**src/rtl/fixed_activation_pkg.sv**
```systemverilog
// Shared types, constants and the requantise/saturate helper for the
// fixed-point hard activation pipeline.
package fixed_activation_pkg;

    typedef enum logic {
        ACT_HARDSIGMOID = 1'b0,
        ACT_HARDSWISH   = 1'b1
    } act_mode_e;

    localparam int DEFAULT_MUL_NUM   = 43;
    localparam int DEFAULT_MUL_SHIFT = 8;

    typedef struct packed {
        logic signed [63:0] value;
        logic               sat;
    } rs_result_t;

    // Positive shift rounds half-up while dropping fraction bits; negative shift
    // adds fraction bits exactly. Result is clamped to a signed out_w range.
    function automatic rs_result_t round_sat(input logic signed [63:0] din,
                                             input int shift,
                                             input int out_w);
        logic signed [63:0] q;
        logic signed [63:0] hi;
        logic signed [63:0] lo;
        rs_result_t res;
        if (shift > 0)
            q = (din + (64'sd1 <<< (shift - 1))) >>> shift;
        else if (shift == 0)
            q = din;
        else
            q = din <<< (-shift);
        hi = (64'sd1 <<< (out_w - 1)) - 64'sd1;
        lo = -hi - 64'sd1;
        res.sat   = (q > hi) || (q < lo);
        res.value = (q > hi) ? hi : ((q < lo) ? lo : q);
        return res;
    endfunction

endpackage

```
**src/rtl/fixed_hard_activation_pipe_if.sv**
```systemverilog
// Stream interface of the activation pipe: producer side (data_in_0 + mode)
// and consumer side (data_out_0), each with valid/ready.
interface fixed_hard_activation_pipe_if #(
    parameter int P     = 1,
    parameter int IN_W  = 8,
    parameter int OUT_W = 8
);
    logic                 mode;
    logic [P*IN_W-1:0]    data_in_0;
    logic                 data_in_0_valid;
    logic                 data_in_0_ready;
    logic [P*OUT_W-1:0]   data_out_0;
    logic                 data_out_0_valid;
    logic                 data_out_0_ready;

    modport master (
        output mode, data_in_0, data_in_0_valid, data_out_0_ready,
        input  data_in_0_ready, data_out_0, data_out_0_valid
    );

    modport slave (
        input  mode, data_in_0, data_in_0_valid, data_out_0_ready,
        output data_in_0_ready, data_out_0, data_out_0_valid
    );
endinterface

```
**src/rtl/fixed_round_sat.sv**
```systemverilog
// Per-lane requantise (round half-up or exact left shift) and saturate,
// flagging lanes that hit the output range limits.
module fixed_round_sat
    import fixed_activation_pkg::*;
#(
    parameter int IN_W  = 16,
    parameter int OUT_W = 8,
    parameter int SHIFT = 4
) (
    input  logic signed [IN_W-1:0]  din,
    output logic signed [OUT_W-1:0] dout,
    output logic                    sat
);
    rs_result_t res;

    always_comb begin
        res  = round_sat(64'(din), SHIFT, OUT_W);
        dout = res.value[OUT_W-1:0];
        sat  = res.sat;
    end

    wire unused_hi = &{1'b0, res.value[63:OUT_W]};
endmodule

```
**src/rtl/fixed_hard_activation_pipe.sv**
```systemverilog
// Two-stage pipelined hardsigmoid/hardswish unit with independent in/out
// fixed-point formats, valid/ready back-pressure and a saturation counter.
module fixed_hard_activation_pipe
    import fixed_activation_pkg::*;
#(
    parameter int DATA_IN_0_PRECISION_0       = 8,
    parameter int DATA_IN_0_PRECISION_1       = 4,
    parameter int DATA_IN_0_PARALLELISM_DIM_0 = 1,
    parameter int DATA_IN_0_PARALLELISM_DIM_1 = 1,
    parameter int DATA_OUT_0_PRECISION_0      = 8,
    parameter int DATA_OUT_0_PRECISION_1      = 4,
    parameter int MUL_NUM                     = DEFAULT_MUL_NUM,
    parameter int MUL_SHIFT                   = DEFAULT_MUL_SHIFT,
    parameter int SAT_CNT_WIDTH               = 16
) (
    input  logic                          clk,
    input  logic                          rst,
    fixed_hard_activation_pipe_if.slave   bus,
    output logic [SAT_CNT_WIDTH-1:0]      sat_count
);
    localparam int P   = DATA_IN_0_PARALLELISM_DIM_0 * DATA_IN_0_PARALLELISM_DIM_1;
    localparam int WI  = DATA_IN_0_PRECISION_0;
    localparam int FI  = DATA_IN_0_PRECISION_1;
    localparam int WO  = DATA_OUT_0_PRECISION_0;
    localparam int FO  = DATA_OUT_0_PRECISION_1;
    localparam int HW  = WI + 2;
    localparam int PRW = WI + 34;
    localparam int RW  = WI + HW;
    localparam int CW  = $clog2(P + 1);
    localparam int SW  = SAT_CNT_WIDTH + CW + 1;

    localparam logic signed [PRW-1:0] MUL_C   = PRW'(MUL_NUM);
    localparam logic signed [PRW-1:0] HALF_M  = PRW'(2 ** (MUL_SHIFT - 1));
    localparam logic signed [PRW-1:0] HALF_FI = PRW'(2 ** (FI - 1));
    localparam logic signed [PRW-1:0] TH      = PRW'(3 * (2 ** FI));
    localparam logic signed [HW-1:0]  H_ONE   = HW'(2 ** FI);

    logic en1, en2;
    logic vld_p1, vld_p2;

    logic signed [WI-1:0]  x_p0    [P];
    logic signed [PRW-1:0] prod_p0 [P];
    logic signed [HW-1:0]  h_p0    [P];

    logic signed [WI-1:0]  x_p1    [P];
    logic signed [HW-1:0]  h_p1    [P];
    act_mode_e             mode_p1;
    logic signed [RW-1:0]  r_p1    [P];
    logic signed [WO-1:0]  q_p1    [P];
    logic [P-1:0]          sat_p1;
    logic [P*WO-1:0]       q_flat_p1;
    logic [CW-1:0]         n_sat_p1;
    logic [SW-1:0]         cnt_sum_p1;
    logic [SAT_CNT_WIDTH-1:0] cnt_next_p1;

    logic [P*WO-1:0]       out_p2;

    assign en2                 = !vld_p2 || bus.data_out_0_ready;
    assign en1                 = !vld_p1 || en2;
    assign bus.data_in_0_ready = en1;

    // ---- stage 0 -> 1: hardsigmoid in input format ----
    always_comb begin
        for (int i = 0; i < P; i++) begin
            x_p0[i]    = $signed(bus.data_in_0[i*WI +: WI]);
            prod_p0[i] = PRW'(x_p0[i]) * MUL_C;
            if (PRW'(x_p0[i]) <= -TH)
                h_p0[i] = '0;
            else if (PRW'(x_p0[i]) >= TH)
                h_p0[i] = H_ONE;
            else
                h_p0[i] = HW'(((prod_p0[i] + HALF_M) >>> MUL_SHIFT) + HALF_FI);
        end
    end

    always_ff @(posedge clk) begin
        if (!rst)
            vld_p1 <= 1'b0;
        else if (en1)
            vld_p1 <= bus.data_in_0_valid;
    end

    always_ff @(posedge clk) begin
        if (en1) begin
            x_p1    <= x_p0;
            h_p1    <= h_p0;
            mode_p1 <= act_mode_e'(bus.mode);
        end
    end

    // ---- stage 1 -> 2: select, requantise, saturate ----
    // h is pre-scaled to 2*FI fraction bits so both modes share one requantiser.
    always_comb begin
        for (int i = 0; i < P; i++) begin
            if (mode_p1 == ACT_HARDSWISH)
                r_p1[i] = RW'(x_p1[i]) * RW'(h_p1[i]);
            else
                r_p1[i] = RW'(h_p1[i]) <<< FI;
        end
    end

    for (genvar g = 0; g < P; g++) begin : g_lane
        fixed_round_sat #(
            .IN_W (RW),
            .OUT_W(WO),
            .SHIFT(2 * FI - FO)
        ) u_round_sat (
            .din (r_p1[g]),
            .dout(q_p1[g]),
            .sat (sat_p1[g])
        );
    end

    always_comb begin
        q_flat_p1 = '0;
        n_sat_p1  = '0;
        for (int i = 0; i < P; i++) begin
            q_flat_p1[i*WO +: WO] = q_p1[i];
            n_sat_p1              = n_sat_p1 + CW'(sat_p1[i]);
        end
        cnt_sum_p1  = SW'(sat_count) + SW'(n_sat_p1);
        cnt_next_p1 = (cnt_sum_p1 > SW'({SAT_CNT_WIDTH{1'b1}})) ? '1
                                                                : cnt_sum_p1[SAT_CNT_WIDTH-1:0];
    end

    always_ff @(posedge clk) begin
        if (!rst) begin
            vld_p2    <= 1'b0;
            out_p2    <= '0;
            sat_count <= '0;
        end else if (en2) begin
            vld_p2 <= vld_p1;
            out_p2 <= q_flat_p1;
            if (vld_p1)
                sat_count <= cnt_next_p1;
        end
    end

    assign bus.data_out_0       = out_p2;
    assign bus.data_out_0_valid = vld_p2;
endmodule

```
**src/flat_wrapper.sv**
```systemverilog
// flat-port wrapper written by rule: the top's interface ports become plain ports
module fixed_hard_activation_pipe_flat import fixed_activation_pkg::*;
#(
    parameter int DATA_IN_0_PRECISION_0       = 8,
    parameter int DATA_IN_0_PRECISION_1       = 4,
    parameter int DATA_IN_0_PARALLELISM_DIM_0 = 1,
    parameter int DATA_IN_0_PARALLELISM_DIM_1 = 1,
    parameter int DATA_OUT_0_PRECISION_0      = 8,
    parameter int DATA_OUT_0_PRECISION_1      = 4,
    parameter int MUL_NUM                     = DEFAULT_MUL_NUM,
    parameter int MUL_SHIFT                   = DEFAULT_MUL_SHIFT,
    parameter int SAT_CNT_WIDTH               = 16
)
  (clk, rst, sat_count, bus_mode, bus_data_in_0, bus_data_in_0_valid, bus_data_out_0_ready, bus_data_in_0_ready, bus_data_out_0, bus_data_out_0_valid);
  fixed_hard_activation_pipe_if #(.P(1), .IN_W(8), .OUT_W(8)) bus_i ();
  input  logic clk;
  input  logic rst;
  output logic [SAT_CNT_WIDTH-1:0] sat_count;
  input wire logic [$bits(bus_i.mode)-1:0] bus_mode;
  input wire logic [$bits(bus_i.data_in_0)-1:0] bus_data_in_0;
  input wire logic [$bits(bus_i.data_in_0_valid)-1:0] bus_data_in_0_valid;
  input wire logic [$bits(bus_i.data_out_0_ready)-1:0] bus_data_out_0_ready;
  output wire logic [$bits(bus_i.data_in_0_ready)-1:0] bus_data_in_0_ready;
  output wire logic [$bits(bus_i.data_out_0)-1:0] bus_data_out_0;
  output wire logic [$bits(bus_i.data_out_0_valid)-1:0] bus_data_out_0_valid;
  assign bus_i.mode = bus_mode;
  assign bus_i.data_in_0 = bus_data_in_0;
  assign bus_i.data_in_0_valid = bus_data_in_0_valid;
  assign bus_i.data_out_0_ready = bus_data_out_0_ready;
  assign bus_data_in_0_ready = bus_i.data_in_0_ready;
  assign bus_data_out_0 = bus_i.data_out_0;
  assign bus_data_out_0_valid = bus_i.data_out_0_valid;
  fixed_hard_activation_pipe #(.DATA_IN_0_PRECISION_0(DATA_IN_0_PRECISION_0), .DATA_IN_0_PRECISION_1(DATA_IN_0_PRECISION_1), .DATA_IN_0_PARALLELISM_DIM_0(DATA_IN_0_PARALLELISM_DIM_0), .DATA_IN_0_PARALLELISM_DIM_1(DATA_IN_0_PARALLELISM_DIM_1), .DATA_OUT_0_PRECISION_0(DATA_OUT_0_PRECISION_0), .DATA_OUT_0_PRECISION_1(DATA_OUT_0_PRECISION_1), .MUL_NUM(MUL_NUM), .MUL_SHIFT(MUL_SHIFT), .SAT_CNT_WIDTH(SAT_CNT_WIDTH)) u_core (.clk(clk), .rst(rst), .bus(bus_i), .sat_count(sat_count));
endmodule
```
**config.mk**
```make
export PLATFORM = ihp-sg13g2
export DESIGN_NAME = fixed_hard_activation_pipe_flat
export DESIGN_NICKNAME = d
export VERILOG_FILES = /design/src/rtl/fixed_activation_pkg.sv /design/src/rtl/fixed_hard_activation_pipe_if.sv /design/src/rtl/fixed_round_sat.sv /design/src/rtl/fixed_hard_activation_pipe.sv /design/src/flat_wrapper.sv
export SDC_FILE = /design/constraint.sdc
export NUM_CORES = 1
export LEC_CHECK = 0
export BUFFER_PORTS_ARGS = -buffer_cell sg13g2_buf_2
export CAP_MARGIN = 10
export CORE_MARGIN = 22
export CORE_UTILIZATION = 25
export DETAILED_ROUTE_END_ITERATION = 10
export PLACE_DENSITY_LB_ADDON = 0.25
export SETUP_SLACK_MARGIN = 0.05
export SYNTH_ARGS = -nofsm -noshare
export SYNTH_HDL_FRONTEND = slang
export SYNTH_SLANG_ARGS = --single-unit
```
**constraint.sdc**
```tcl
create_clock -name clk -period 3.15 [get_ports clk]
set_input_delay 0.63 -clock clk [delete_from_list [all_inputs] [get_ports clk]]
set_output_delay 0.63 -clock clk [all_outputs]
set_load 0.02 [all_outputs]
```
==> impl_metrics.sql, run 1 <==
INSERT INTO impl_metrics (metric_group, metric, value, unit) VALUES
('outcome', 'status', 'completed', ''),
('global_route', 'wire_length_of_the_first_global_routing_pass', '39.7', 'mm'),
('route', 'detailedRoute.firstPassIterationCount', '5', ''),
('synth', 'synth.ff_latch_count', '41', ''),
('die', 'floorplan.die_area', '65600', 'sq um'),
('critical_path', 'worstPathRequired', '3.22', 'ns'),
('die', 'tap-cell-count', '0', ''),
('pwr', 'power_frac_clock', '0.117', ''),
('place', 'dp_worst_setup_slack', '-0.0190', 'ns'),
('global_route', 'maximum_number_of_pins_on_one_net_before_global_route_repair', '9', ''),
('sta', 'max_clock_freq', '0.330', 'GHz'),
('clock_tree', 'clk_pin_slew_worst_setup_hold_paths', '0.03', 'ns'),
('die', 'start_util', '0.256', ''),
('route', 'avgRoutedWirePerCell', '22.3', 'um'),
('clock_tree', 'root_buffer', 'sg13g2_buf_8', ''),
('route', 'detail_route.drc_violations', '0', ''),
('place', 'placed_instance_count', '1061', ''),
('cells_and_area', 'mostFrequentLayoutCell', 'sg13g2_buf_1', ''),
('cells_and_area', 'layout.cells.most_common_list', '155 x sg13g2_buf_1, 106 x sg13g2_o21ai_1, 105 x sg13g2_nand2_1, 71 x sg13g2_buf_2, 68 x sg13g2_nor2_1', ''),
('clock_tree', 'cts-root-to-sink-buffers', '2', ''),
('sta', 'finalWorstSetupSlack', '0.121', 'ns'),
('synth', 'yosys_warnings', '1', ''),
('synth', 'synthesis.area_per_instance', '11.9', 'sq um'),
('critical_path', 'cp_cell_sequence', 'nand2b_2 -> xor2_1 -> xnor2_1 -> xor2_1 -> xnor2_1 -> nand3_1 -> a22oi_1 -> buf_2 -> mux2_1 -> o21ai_1 -> a22oi_1 -> buf_1 -> o21ai_1 -> o21ai_1 -> nor3_2 -> a21oi_2 -> buf_8 -> nor4_2 -> xor2_1 -> a21o_1', ''),
('pwr', 'power.net_switching', '0.00128', 'W'),
('global_route', 'groute.layer.metal4.usage', '0', ''),
('sta', 'rsz0062_at_grt', 'true', ''),
('cells_and_area', 'layout-drive-gt1-share', '0.147', ''),
('clock_tree', 'clock_latency', '0.19', 'ns'),
('place', 'dp_hpwl', '20.4', 'mm'),
('pwr', 'pwr-share-seq', '0.259', ''),
('cells_and_area', 'num-nets-final', '1169', ''),
('route', 'postRouteWirelength', '25.9', 'mm'),
('critical_path', 'worst-endpoint-arrival', '3.10', 'ns'),
('clock_tree', 'cts.sink_count', '41', ''),
('place', 'port-buffer-count', '38', ''),
('clock_tree', 'cts.htree.levels', '3', ''),
('synth', 'synth-seq-area-share', '0.178', ''),
('cells_and_area', 'post_layout_nonfiller_instances', '1161', ''),
('sta', 'period_share', '0.962', ''),
('critical_path', 'cp_num_buf_inv', '3', ''),
('sta', 'tightest_slew', '0.287', 'ns'),
('critical_path', 'critical-path-slowest-cell', 'sg13g2_dfrbpq_2', ''),
('global_route', 'use_metal3', '0.0797', ''),
('place', 'finalWeightedCongestion', '0.479', ''),
('sta', 'fin_hold_ws', '0.292', 'ns'),
('global_route', 'overflow', '0', ''),
('clock_tree', 'cts_tree', 'built', ''),
('critical_path', 'cpLargestDelayFamily', 'compound AO/OA/AOI/OAI gates', ''),
('cells_and_area', 'antenna-diode-count', '0', ''),
('route', 'dr_vias', '6924', ''),
('clock_tree', 'cts-buffers-inserted', '9', ''),
('run', 'max_cap_viol_count', '0', ''),
('global_route', 'number_of_antenna_violations_at_the_first_check_in_global_routing', '0', ''),
('die', 'die_h', '256', 'um'),
('pwr', 'share_comb_of_total_power', '0.625', ''),
('die', 'die_width', '256', 'um'),
('min_path', 'hp-class', 'register to register', ''),
('pwr', 'p_leak', '1950', 'nW'),
('critical_path', 'worstSetupStartpointType', 'register', ''),
('synth', 'dominantRegCellSynth', 'sg13g2_dfrbpq_1', ''),
('pwr', 'power.switching_fraction', '0.395', ''),
('global_route', 'grt_usage', '0.0502', ''),
('cells_and_area', 'area_growth', '18.3', '%'),
('sta', 'skew', '0.00422', 'ns'),
('critical_path', 'timing.setup.critical_path_class', 'register to register', ''),
('route', 'detail_route.vias_per_cell', '5.96', ''),
('die', 'row_count', '55', ''),
('sta', 'max_slew_margin', '0.885', ''),
('route', 'drt-initial-drc-count', '271', ''),
('die', 'core-area', '44000', 'sq um');
stage by stage:
stage | total power (W) | utilization | TNS (ns) | area [sq um]
after floorplan | 0.00217 | - | 0 | 11500
after global placement | 0.00257 | 0.274 | -0.0191 | 12000
after detailed placement | 0.00257 | 0.274 | -0.0190 | 12000
after CTS | 0.00299 | 0.281 | 0 | 12400
after global routing | 0.00348 | 0.303 | -0.628 | 13300
final | 0.00323 | 0.303 | 0 | 13300
power groups by stage:
| stage | sequential [W] | clock (W) | combinational, W |
|---|---|---|---|
| global route | 0.000844 | 0.000408 | 0.00223 |
| finish | 0.000835 | 0.000376 | 0.00202 |
| detailed placement | 0.000836 | 0 | 0.00174 |
| global placement | 0.000836 | 0 | 0.00174 |
| CTS | 0.000829 | 0.000387 | 0.00177 |
| floorplan | 0.000831 | 0 | 0.00134 |
synth_stat cells, types with 11 or more instances:
master	n	area [sq um]
sg13g2_a21oi_1	72	653
sg13g2_a22oi_1	27	293
sg13g2_nor3_1	36	327
sg13g2_mux2_1	24	435
sg13g2_buf_4	12	174
sg13g2_dfrbpq_1	41	2010
sg13g2_a21o_1	38	483
sg13g2_nand2b_1	23	209
sg13g2_xnor2_1	66	958
sg13g2_o21ai_1	106	962
sg13g2_and3_1	15	191
sg13g2_buf_1	49	356
sg13g2_and2_1	44	399
sg13g2_inv_1	28	152
sg13g2_nand2_1	112	813
sg13g2_a221oi_1	17	247
sg13g2_xor2_1	38	552
sg13g2_buf_2	18	163
sg13g2_nor2_1	74	537
sg13g2_nand3_1	24	218
sg13g2_nor2b_1	11	99.8
sg13g2_or2_1	12	109
metal layers:
layer   wire length, um  up-vias  part of all wire
Metal5                0        -                 0
Metal1                -     3670                 -
Metal3            11000      146              0.42
Metal4              640        0             0.025
Metal2            14300     3108              0.55
worst reg2reg max path, delay by kind of cell, from the launching register on:
family / cells / stage delay [ns]
AO/OA/AOI/OAI: 7 / 0.84
XOR/XNOR: 5 / 0.81
buffers and inverters: 3 / 0.37
flip-flops: 1 / 0.22
multiplexers: 1 / 0.16
AND/OR/NAND/NOR: 4 / 0.51
timing repair:
| action | 4_1_cts | 5_1_grt |
|---|---|---|
| pin swaps | 5 | 92 |
| setup buffers | 8 | 76 |
| hold buffers | 0 | 0 |
| setup endpoints to repair | 15 | 23 |
| resized for setup | 2 | 83 |
flip-flops by register name, summed over array words and instances, names as in the netlist:
name                         count
u_core.x_p1                      8
u_core.h_p1                      6
u_core.vld_p1                    1
u_core.bus.data_out_0_valid      1
u_core.mode_p1                   1
u_core.sat_count                16
u_core.bus.data_out_0            8
kinds of logic after synthesis:
kind of cell / Yosys count / synth area share
buf+inv: 114 / 0.0917
flops: 41 / 0.178
simple gates: 404 / 0.321
other cells: 1 / 0.000645
xor+xnor: 104 / 0.134
mux: 24 / 0.0387
compound gates: 261 / 0.236
path summary, 6_finish.rpt:
check                                 from                       end  slack, ns  cells after the start
hold / removal    u_core.bus.data_out_0[5]  u_core.bus.data_out_0[5]       0.29                      2
hold reg to reg   u_core.bus.data_out_0[5]  u_core.bus.data_out_0[5]       0.29                      2
setup / recovery            u_core.h_p1[2]      u_core.sat_count[10]       0.12                     20
setup reg to reg            u_core.h_p1[2]      u_core.sat_count[10]       0.12                     20
final cells by class:
type,count,area (sq um)
Fill cell,3126,30700
Clock inverter,7,38.1
Tie cell,41,298
Multi-Input combinational cell,793,8450
Timing Repair Buffer,242,2130
Inverter,28,156
Clock buffer,9,212
Sequential cell,41,2030
Note: power is estimated with default switching activity, not from simulation.
==> run 2: changes to the inputs <==
--- a/config.mk
+++ b/config.mk
@@ -7,7 +7,7 @@
 export LEC_CHECK = 0
 export BUFFER_PORTS_ARGS = -buffer_cell sg13g2_buf_2
 export CAP_MARGIN = 10
-export CORE_MARGIN = 22
+export CORE_MARGIN = 24
 export CORE_UTILIZATION = 25
 export DETAILED_ROUTE_END_ITERATION = 10
 export PLACE_DENSITY_LB_ADDON = 0.25
==> impl_metrics.sql, run 2 (synthesis gave the netlist of run 1 again) <==
INSERT INTO impl_metrics (metric_group, metric, value, unit) VALUES
('sta', 'skew', '0.00382', 'ns'),
('pwr', 'peakVddDrop', '2.82', 'mV'),
('clock_tree', 'cts-root-to-sink-buffers', '2', ''),
('sta', 'setup_total_negative_slack', '0', 'ns'),
('sta', 'slew_viol_final', '0', ''),
('place', 'dp_hpwl', '20.1', 'mm'),
('sta', 'minimum_period_implied_by_the_final_worst_setup_slack', '2.99', 'ns'),
('die', 'tap-cell-count', '0', ''),
('clock_tree', 'cts-buffers-inserted', '9', ''),
('cells_and_area', 'layout.cells.most_common_list', '140 x sg13g2_buf_1, 109 x sg13g2_nand2_1, 106 x sg13g2_o21ai_1, 72 x sg13g2_nor2_1', ''),
('route', 'dr_vias', '6826', ''),
('route', 'drt-initial-drc-count', '313', ''),
('place', 'finalWeightedCongestion', '0.477', ''),
('sta', 'max_slew_margin', '0.877', ''),
('sta', 'setup_violations', '0', ''),
('global_route', 'overflow', '0', ''),
('clock_tree', 'cts.sink_count', '41', ''),
('global_route', 'number_of_antenna_violations_at_the_first_check_in_global_routing', '0', ''),
('sta', 'max_clock_freq', '0.334', 'GHz'),
('die', 'die_width', '260', 'um'),
('pwr', 'share_comb_of_total_power', '0.609', ''),
('critical_path', 'timing.critical_path.fanout_max', '7', ''),
('route', 'metal3_length', '10.9', 'mm'),
('sta', 'period_share', '0.950', ''),
('critical_path', 'cp_num_buf_inv', '3', ''),
('critical_path', 'cp_cell_sequence', 'o21ai_1 -> xnor2_1 -> xnor2_1 -> o21ai_1 -> and2_1 -> a221oi_1 -> xor2_1 -> nand2_2 -> a22oi_1 -> a22oi_1 -> buf_2 -> or4_1 -> and4_2 -> nor3_2 -> a21oi_2 -> buf_1 -> nor3_2 -> buf_1 -> and4_1 -> nor3_2', ''),
('sta', 'tightest_slew', '0.309', 'ns'),
('critical_path', 'worstSetupStartpointType', 'register', ''),
('critical_path', 'critical-path-slowest-cell', 'sg13g2_dfrbpq_1', ''),
('outcome', 'status', 'completed', ''),
('die', 'core-area', '44100', 'sq um'),
('route', 'postRouteWirelength', '24.9', 'mm'),
('critical_path', 'worst-endpoint-arrival', '3.05', 'ns'),
('global_route', 'wire_length_of_the_first_global_routing_pass', '38.9', 'mm'),
('die', 'row_count', '55', ''),
('pwr', 'power.net_switching', '0.00122', 'W'),
('cells_and_area', 'max_reg_flops', '16', ''),
('sta', 'rsz0062_at_grt', 'true', ''),
('pwr', 'power.total', '0.00308', 'W'),
('route', 'avgRoutedWirePerCell', '21.9', 'um'),
('pwr', 'power_frac_clock', '0.121', ''),
('critical_path', 'crit_path_end_kind', 'register', ''),
('critical_path', 'cpLargestDelayFamily', 'compound AO/OA/AOI/OAI gates', ''),
('place', 'port-buffer-count', '38', ''),
('place', 'placed_instance_count', '1071', ''),
('route', 'detailedRoute.firstPassIterationCount', '4', ''),
('cells_and_area', 'layout-drive-gt1-share', '0.122', ''),
('critical_path', 'path_common_cell', 'sg13g2_nor3_2', ''),
('critical_path', 'timing.setup.critical_path_class', 'register to register', ''),
('run', 'max_cap_viol_count', '0', ''),
('sta', 'fin_hold_ws', '0.291', 'ns'),
('cells_and_area', 'num-nets-final', '1143', ''),
('pwr', 'pwr-share-seq', '0.270', ''),
('sta', 'drv_fanout', '0', ''),
('cells_and_area', 'area_growth', '14.7', '%'),
('cells_and_area', 'post_layout_nonfiller_instances', '1135', ''),
('route', 'metal2_length', '13.4', 'mm'),
('route', 'metal4_length', '660', 'um'),
('clock_tree', 'clk_pin_slew_worst_setup_hold_paths', '0.03', 'ns'),
('global_route', 'maximum_number_of_pins_on_one_net_before_global_route_repair', '9', ''),
('die', 'i_o_pins', '39', ''),
('pwr', 'internal_power', '0.00186', 'W'),
('cells_and_area', 'antenna-diode-count', '0', ''),
('clock_tree', 'root_buffer', 'sg13g2_buf_8', ''),
('global_route', 'vias_in_the_first_global_route', '6561', ''),
('critical_path', 'worst_path_largest_cell_delay', '0.23', 'ns'),
('route', 'detail_route.vias_per_cell', '6.01', ''),
('pwr', 'power_per_cell_area', '238', 'nW/um^2'),
('critical_path', 'worstPathRequired', '3.21', 'ns'),
('global_route', 'grt_usage', '0.0470', ''),
('sta', 'finalHoldViolCount', '0', ''),
('cells_and_area', 'largest-register', 'u_core.sat_count', ''),
('clock_tree', 'cts.htree.levels', '3', ''),
('clock_tree', 'clock_latency', '0.18', 'ns'),
('pwr', 'power.switching_fraction', '0.396', ''),
('pwr', 'p_leak', '1980', 'nW'),
('clock_tree', 'cts_tree', 'built', ''),
('route', 'detail_route.drc_violations', '0', ''),
('cells_and_area', 'mostFrequentLayoutCell', 'sg13g2_buf_1', ''),
('route', 'number_of_antenna_violating_nets_in_the_routed_design', '0', ''),
('die', 'start_util', '0.255', ''),
('min_path', 'hp-class', 'register to register', ''),
('die', 'floorplan.die_area', '67700', 'sq um'),
('die', 'die_h', '260', 'um');
==> run 2: changes by cell type in the layout (fill, tap and decap cells not counted), moves of 5 or more <==
cell / delta
sg13g2_buf_1: -15
sg13g2_nor3_2: -5
sg13g2_buf_2: -6
sg13g2_buf_8: -5
sg13g2_nor3_1: +5
==> run 2: path summary, 6_finish.rpt <==
check | to | slack [ns] | from | depth (start not counted)
setup reg to reg | u_core.sat_count[8] | 0.16 | u_core.x_p1[0] | 20
hold reg to reg | u_core.bus.data_out_0[5] | 0.29 | u_core.bus.data_out_0[5] | 2
hold / removal | u_core.bus.data_out_0[5] | 0.29 | u_core.bus.data_out_0[5] | 2
setup / recovery | u_core.sat_count[8] | 0.16 | u_core.x_p1[0] | 20
==> run 2: power by group through the flow <==
stage	sequential [W]	combinational, W	clock (W)
5_1_grt	0.000838	0.00209	0.000408
3_5_place_dp	0.000832	0.00173	0
6_report	0.000832	0.00187	0.000372
2_1_floorplan	0.000831	0.00134	0
4_1_cts	0.000827	0.00175	0.000388
3_3_place_gp	0.000832	0.00172	0
==> run 2: timing repair <==
action                                  in CTS  in global routing
endpoints found under the hold margin        0                  0
pin swaps                                    6                 58
setup buffers                               10                 38
resized for setup                            4                 60
endpoints found under the setup margin      14                 23
hold buffers                                 0                  0
==> run 2: tightest hold or removal path, stage by stage (launching register included) <==
cell,delay [ns]
sg13g2_dfrbpq_1,0.17
sg13g2_nand2_1,0.03
sg13g2_a21oi_1,0.05
==> run 2: per-stage QoR <==
step           utilization  area [sq um]  setup slack [ns]
6_report             0.293         12900             0.158
2_1_floorplan            -         11500             0.140
4_1_cts              0.280         12400            0.0641
5_1_grt              0.293         12900           -0.0891
3_5_place_dp         0.272         12000          -0.00599
3_3_place_gp         0.272         12000          -0.00327
==> run 2: area by class of cell <==
class / count / area (sq um)
fill: 3118 / 31200
inverter: 28 / 152
sequential: 41 / 2030
multi-input combinational: 793 / 8360
tie: 41 / 298
clock buffer: 9 / 212
timing repair buffer: 216 / 1820
clock inverter: 7 / 38.1
==> run 2: metal layers <==
metal   track usage  share of wire
Metal5            0              0
Metal4     0.000570          0.027
Metal2        0.118           0.54
Metal3       0.0742           0.44
==> run 3: changes to the inputs <==
--- a/config.mk
+++ b/config.mk
@@ -10,6 +10,7 @@
 export CORE_MARGIN = 24
 export CORE_UTILIZATION = 25
 export DETAILED_ROUTE_END_ITERATION = 10
+export HOLD_SLACK_MARGIN = 0.12
 export PLACE_DENSITY_LB_ADDON = 0.25
 export SETUP_SLACK_MARGIN = 0.05
 export SYNTH_ARGS = -nofsm -noshare
==> constraint.sdc (replaced) <==
create_clock -name clk -period 3.2 [get_ports clk]
set_input_delay 0.64 -clock clk [delete_from_list [all_inputs] [get_ports clk]]
set_output_delay 0.64 -clock clk [all_outputs]
set_load 0.02 [all_outputs]
==> impl_metrics.sql, run 3 (synthesis gave the netlist of run 1 again) <==
INSERT INTO impl_metrics (metric_group, metric, value, unit) VALUES
('critical_path', 'timing.setup.critical_path_class', 'register to register', ''),
('die', 'i_o_pins', '39', ''),
('die', 'row_count', '55', ''),
('route', 'dr_vias', '6711', ''),
('critical_path', 'cpLargestDelayFamily', 'compound AO/OA/AOI/OAI gates', ''),
('clock_tree', 'postCtsHoldBufs', '0', ''),
('sta', 'tightest_slew', '0.315', 'ns'),
('sta', 'max_slew_margin', '0.874', ''),
('sta', 'setup_violations', '0', ''),
('pwr', 'p_leak', '1990', 'nW'),
('sta', 'drv_fanout', '0', ''),
('place', 'dp_worst_setup_slack', '0.0343', 'ns'),
('die', 'core-area', '44100', 'sq um'),
('pwr', 'peakVddDrop', '3.24', 'mV'),
('cells_and_area', 'layout.cells.most_common_list', '126 x sg13g2_buf_1, 106 x sg13g2_o21ai_1, 106 x sg13g2_nand2_1, 73 x sg13g2_nor2_1, 68 x sg13g2_a21oi_1', ''),
('cells_and_area', 'layout-drive-gt1-share', '0.114', ''),
('sta', 'slew_viol_final', '0', ''),
('critical_path', 'cp_cell_sequence', 'o21ai_1 -> xnor2_1 -> xnor2_1 -> o21ai_1 -> buf_1 -> and2_1 -> a221oi_1 -> buf_2 -> xor2_1 -> nand2_2 -> a22oi_1 -> a22oi_1 -> buf_1 -> or4_1 -> and4_2 -> nor3_2 -> a21oi_2 -> buf_1 -> nor3_2 -> buf_8 -> a21oi_1 -> nor3_2', ''),
('clock_tree', 'root_buffer', 'sg13g2_buf_8', ''),
('cells_and_area', 'mostFrequentLayoutCell', 'sg13g2_buf_1', ''),
('route', 'metal4_length', '539', 'um'),
('route', 'avgRoutedWirePerCell', '21.9', 'um'),
('route', 'drt-initial-drc-count', '268', ''),
('critical_path', 'worst_path_largest_cell_delay', '0.24', 'ns'),
('pwr', 'pwr-share-seq', '0.272', ''),
('route', 'detail_route.vias_per_cell', '5.99', ''),
('global_route', 'wire_length_of_the_first_global_routing_pass', '38.3', 'mm'),
('outcome', 'status', 'completed', ''),
('cells_and_area', 'layout_cell_area_excl_fill', '12800', 'sq um'),
('global_route', 'vias_in_the_first_global_route', '6368', ''),
('die', 'die_h', '260', 'um'),
('cells_and_area', 'antenna-diode-count', '0', ''),
('cells_and_area', 'max_reg_flops', '16', ''),
('cells_and_area', 'num-nets-final', '1128', ''),
('place', 'post_dp_cell_area', '11900', 'sq um'),
('min_path', 'hp-class', 'register to register', ''),
('pwr', 'power.switching_fraction', '0.398', ''),
('critical_path', 'worst-endpoint-arrival', '3.11', 'ns'),
('sta', 'minimum_period_implied_by_the_final_worst_setup_slack', '3.06', 'ns'),
('route', 'postRouteWirelength', '24.5', 'mm'),
('route', 'detailedRoute.firstPassIterationCount', '4', ''),
('route', 'top_layer_used', 'Metal4', ''),
('clock_tree', 'cts-buffers-inserted', '9', ''),
('pwr', 'power_per_cell_area', '235', 'nW/um^2'),
('clock_tree', 'cts.htree.levels', '3', ''),
('place', 'finalWeightedCongestion', '0.480', ''),
('clock_tree', 'clk_pin_slew_worst_setup_hold_paths', '0.03', 'ns'),
('cells_and_area', 'sequential_cell_area', '2020', 'sq um'),
('place', 'dp_hpwl', '20.1', 'mm'),
('critical_path', 'cp_num_buf_inv', '5', ''),
('critical_path', 'timing.critical_path.fanout_max', '8', ''),
('critical_path', 'crit_path_end_kind', 'register', ''),
('global_route', 'number_of_antenna_violations_at_the_first_check_in_global_routing', '0', ''),
('clock_tree', 'cts_tree', 'built', ''),
('run', 'max_cap_viol_count', '0', ''),
('sta', 'finalHoldViolCount', '0', ''),
('critical_path', 'worstPathRequired', '3.25', 'ns'),
('global_route', 'overflow', '0', ''),
('clock_tree', 'clock_latency', '0.18', 'ns'),
('route', 'metal2_length', '13.1', 'mm'),
('route', 'detail_route.drc_violations', '0', ''),
('cells_and_area', 'area_growth', '13.3', '%'),
('die', 'floorplan.die_area', '67700', 'sq um'),
('critical_path', 'critical-path-slowest-cell', 'sg13g2_dfrbpq_1', ''),
('sta', 'finalWorstSetupSlack', '0.140', 'ns'),
('sta', 'skew', '0.00224', 'ns'),
('pwr', 'share_comb_of_total_power', '0.606', ''),
('pwr', 'power.net_switching', '0.00119', 'W'),
('route', 'metal3_length', '10.8', 'mm'),
('route', 'number_of_antenna_violating_nets_in_the_routed_design', '0', ''),
('critical_path', 'worstSetupStartpointType', 'register', ''),
('sta', 'max_clock_freq', '0.327', 'GHz'),
('place', 'port-buffer-count', '38', ''),
('cells_and_area', 'largest-register', 'u_core.sat_count', ''),
('pwr', 'internal_power', '0.00181', 'W'),
('die', 'die_width', '260', 'um'),
('sta', 'period_share', '0.956', ''),
('pwr', 'power_frac_clock', '0.122', ''),
('clock_tree', 'cts.sink_count', '41', ''),
('cells_and_area', 'fillerInstances', '3114', ''),
('sta', 'rsz0062_at_grt', 'true', ''),
('cells_and_area', 'multiInputGateArea', '8330', 'sq um'),
('die', 'start_util', '0.255', ''),
('clock_tree', 'cts-root-to-sink-buffers', '2', ''),
('die', 'tap-cell-count', '0', ''),
('global_route', 'grt_usage', '0.0460', ''),
('global_route', 'maximum_number_of_pins_on_one_net_before_global_route_repair', '9', '');
-- run 3: cell count changes in the layout (fill, tap and decap cells not counted), sizes merged --
| cell | change |
|---|---|
| buf | -15 |
-- run 3: worst register-to-register path, stage delays in order, from the launching register on --
cell and delay (ns):
sg13g2_dfrbpq_1 0.24, sg13g2_o21ai_1 0.22, sg13g2_xnor2_1 0.18, sg13g2_xnor2_1 0.17
sg13g2_o21ai_1 0.12, sg13g2_buf_1 0.10, sg13g2_and2_1 0.08, sg13g2_a221oi_1 0.14
sg13g2_buf_2 0.12, sg13g2_xor2_1 0.14, sg13g2_nand2_2 0.08, sg13g2_a22oi_1 0.10
sg13g2_a22oi_1 0.14, sg13g2_buf_1 0.11, sg13g2_or4_1 0.18, sg13g2_and4_2 0.11
sg13g2_nor3_2 0.09, sg13g2_a21oi_2 0.07, sg13g2_buf_1 0.10, sg13g2_nor3_2 0.15
sg13g2_buf_8 0.13, sg13g2_a21oi_1 0.07, sg13g2_nor3_2 0.09
-- run 3: what timing repair did --
item	in CTS	in global routing
gates resized for setup	2	50
setup endpoints to repair	5	23
cloned	0	0
pin swaps	2	66
setup buffers	3	45
-- run 3: power by group through the flow --
stage          logic, W  clock network, W  registers [W]
2_1_floorplan   0.00132                 0       0.000818
3_3_place_gp    0.00166                 0       0.000820
3_5_place_dp    0.00167                 0       0.000821
4_1_cts         0.00168          0.000379       0.000815
5_1_grt         0.00201          0.000400       0.000823
6_report        0.00182          0.000367       0.000816
-- run 3: final timing paths --
kind / start / to / depth (start not counted) / slack, ns
max: u_core.x_p1[0] / u_core.sat_count[7] / 22 / 0.14
min: u_core.bus.data_out_0[6] / u_core.bus.data_out_0[6] / 2 / 0.29
max reg2reg: u_core.x_p1[0] / u_core.sat_count[7] / 22 / 0.14
min reg2reg: u_core.bus.data_out_0[6] / u_core.bus.data_out_0[6] / 2 / 0.29
-- run 3: metal layers --
metal | track usage | up-vias
Metal2 | 0.113 | 3030
Metal5 | 0 | -
Metal4 | 0 | 0
Metal3 | 0.0746 | 93
Metal1 | - | 3588
-- run 3: through the flow --
step | cells | hold slack (ns) | TNS [ns] | power, W | utilization
2_1_floorplan | 989 | 0.323 | 0 | 0.00214 | -
3_3_place_gp | 1056 | 0.288 | 0 | 0.00248 | 0.270
3_5_place_dp | 1056 | 0.288 | 0 | 0.00249 | 0.270
4_1_cts | 1075 | 0.297 | 0 | 0.00287 | 0.277
5_1_grt | 1120 | 0.316 | -0.531 | 0.00324 | 0.289
6_report | 1120 | 0.294 | 0 | 0.00300 | 0.289
-- run 3: layout make-up --
class,instances,share of cell area
multi-input cells,793,0.653
flip-flops and latches,41,0.158
repair buffers,201,0.133
tie cells,41,0.0233
clock buffers,9,0.0166
inverters,28,0.0121
clock inverters,7,0.00299
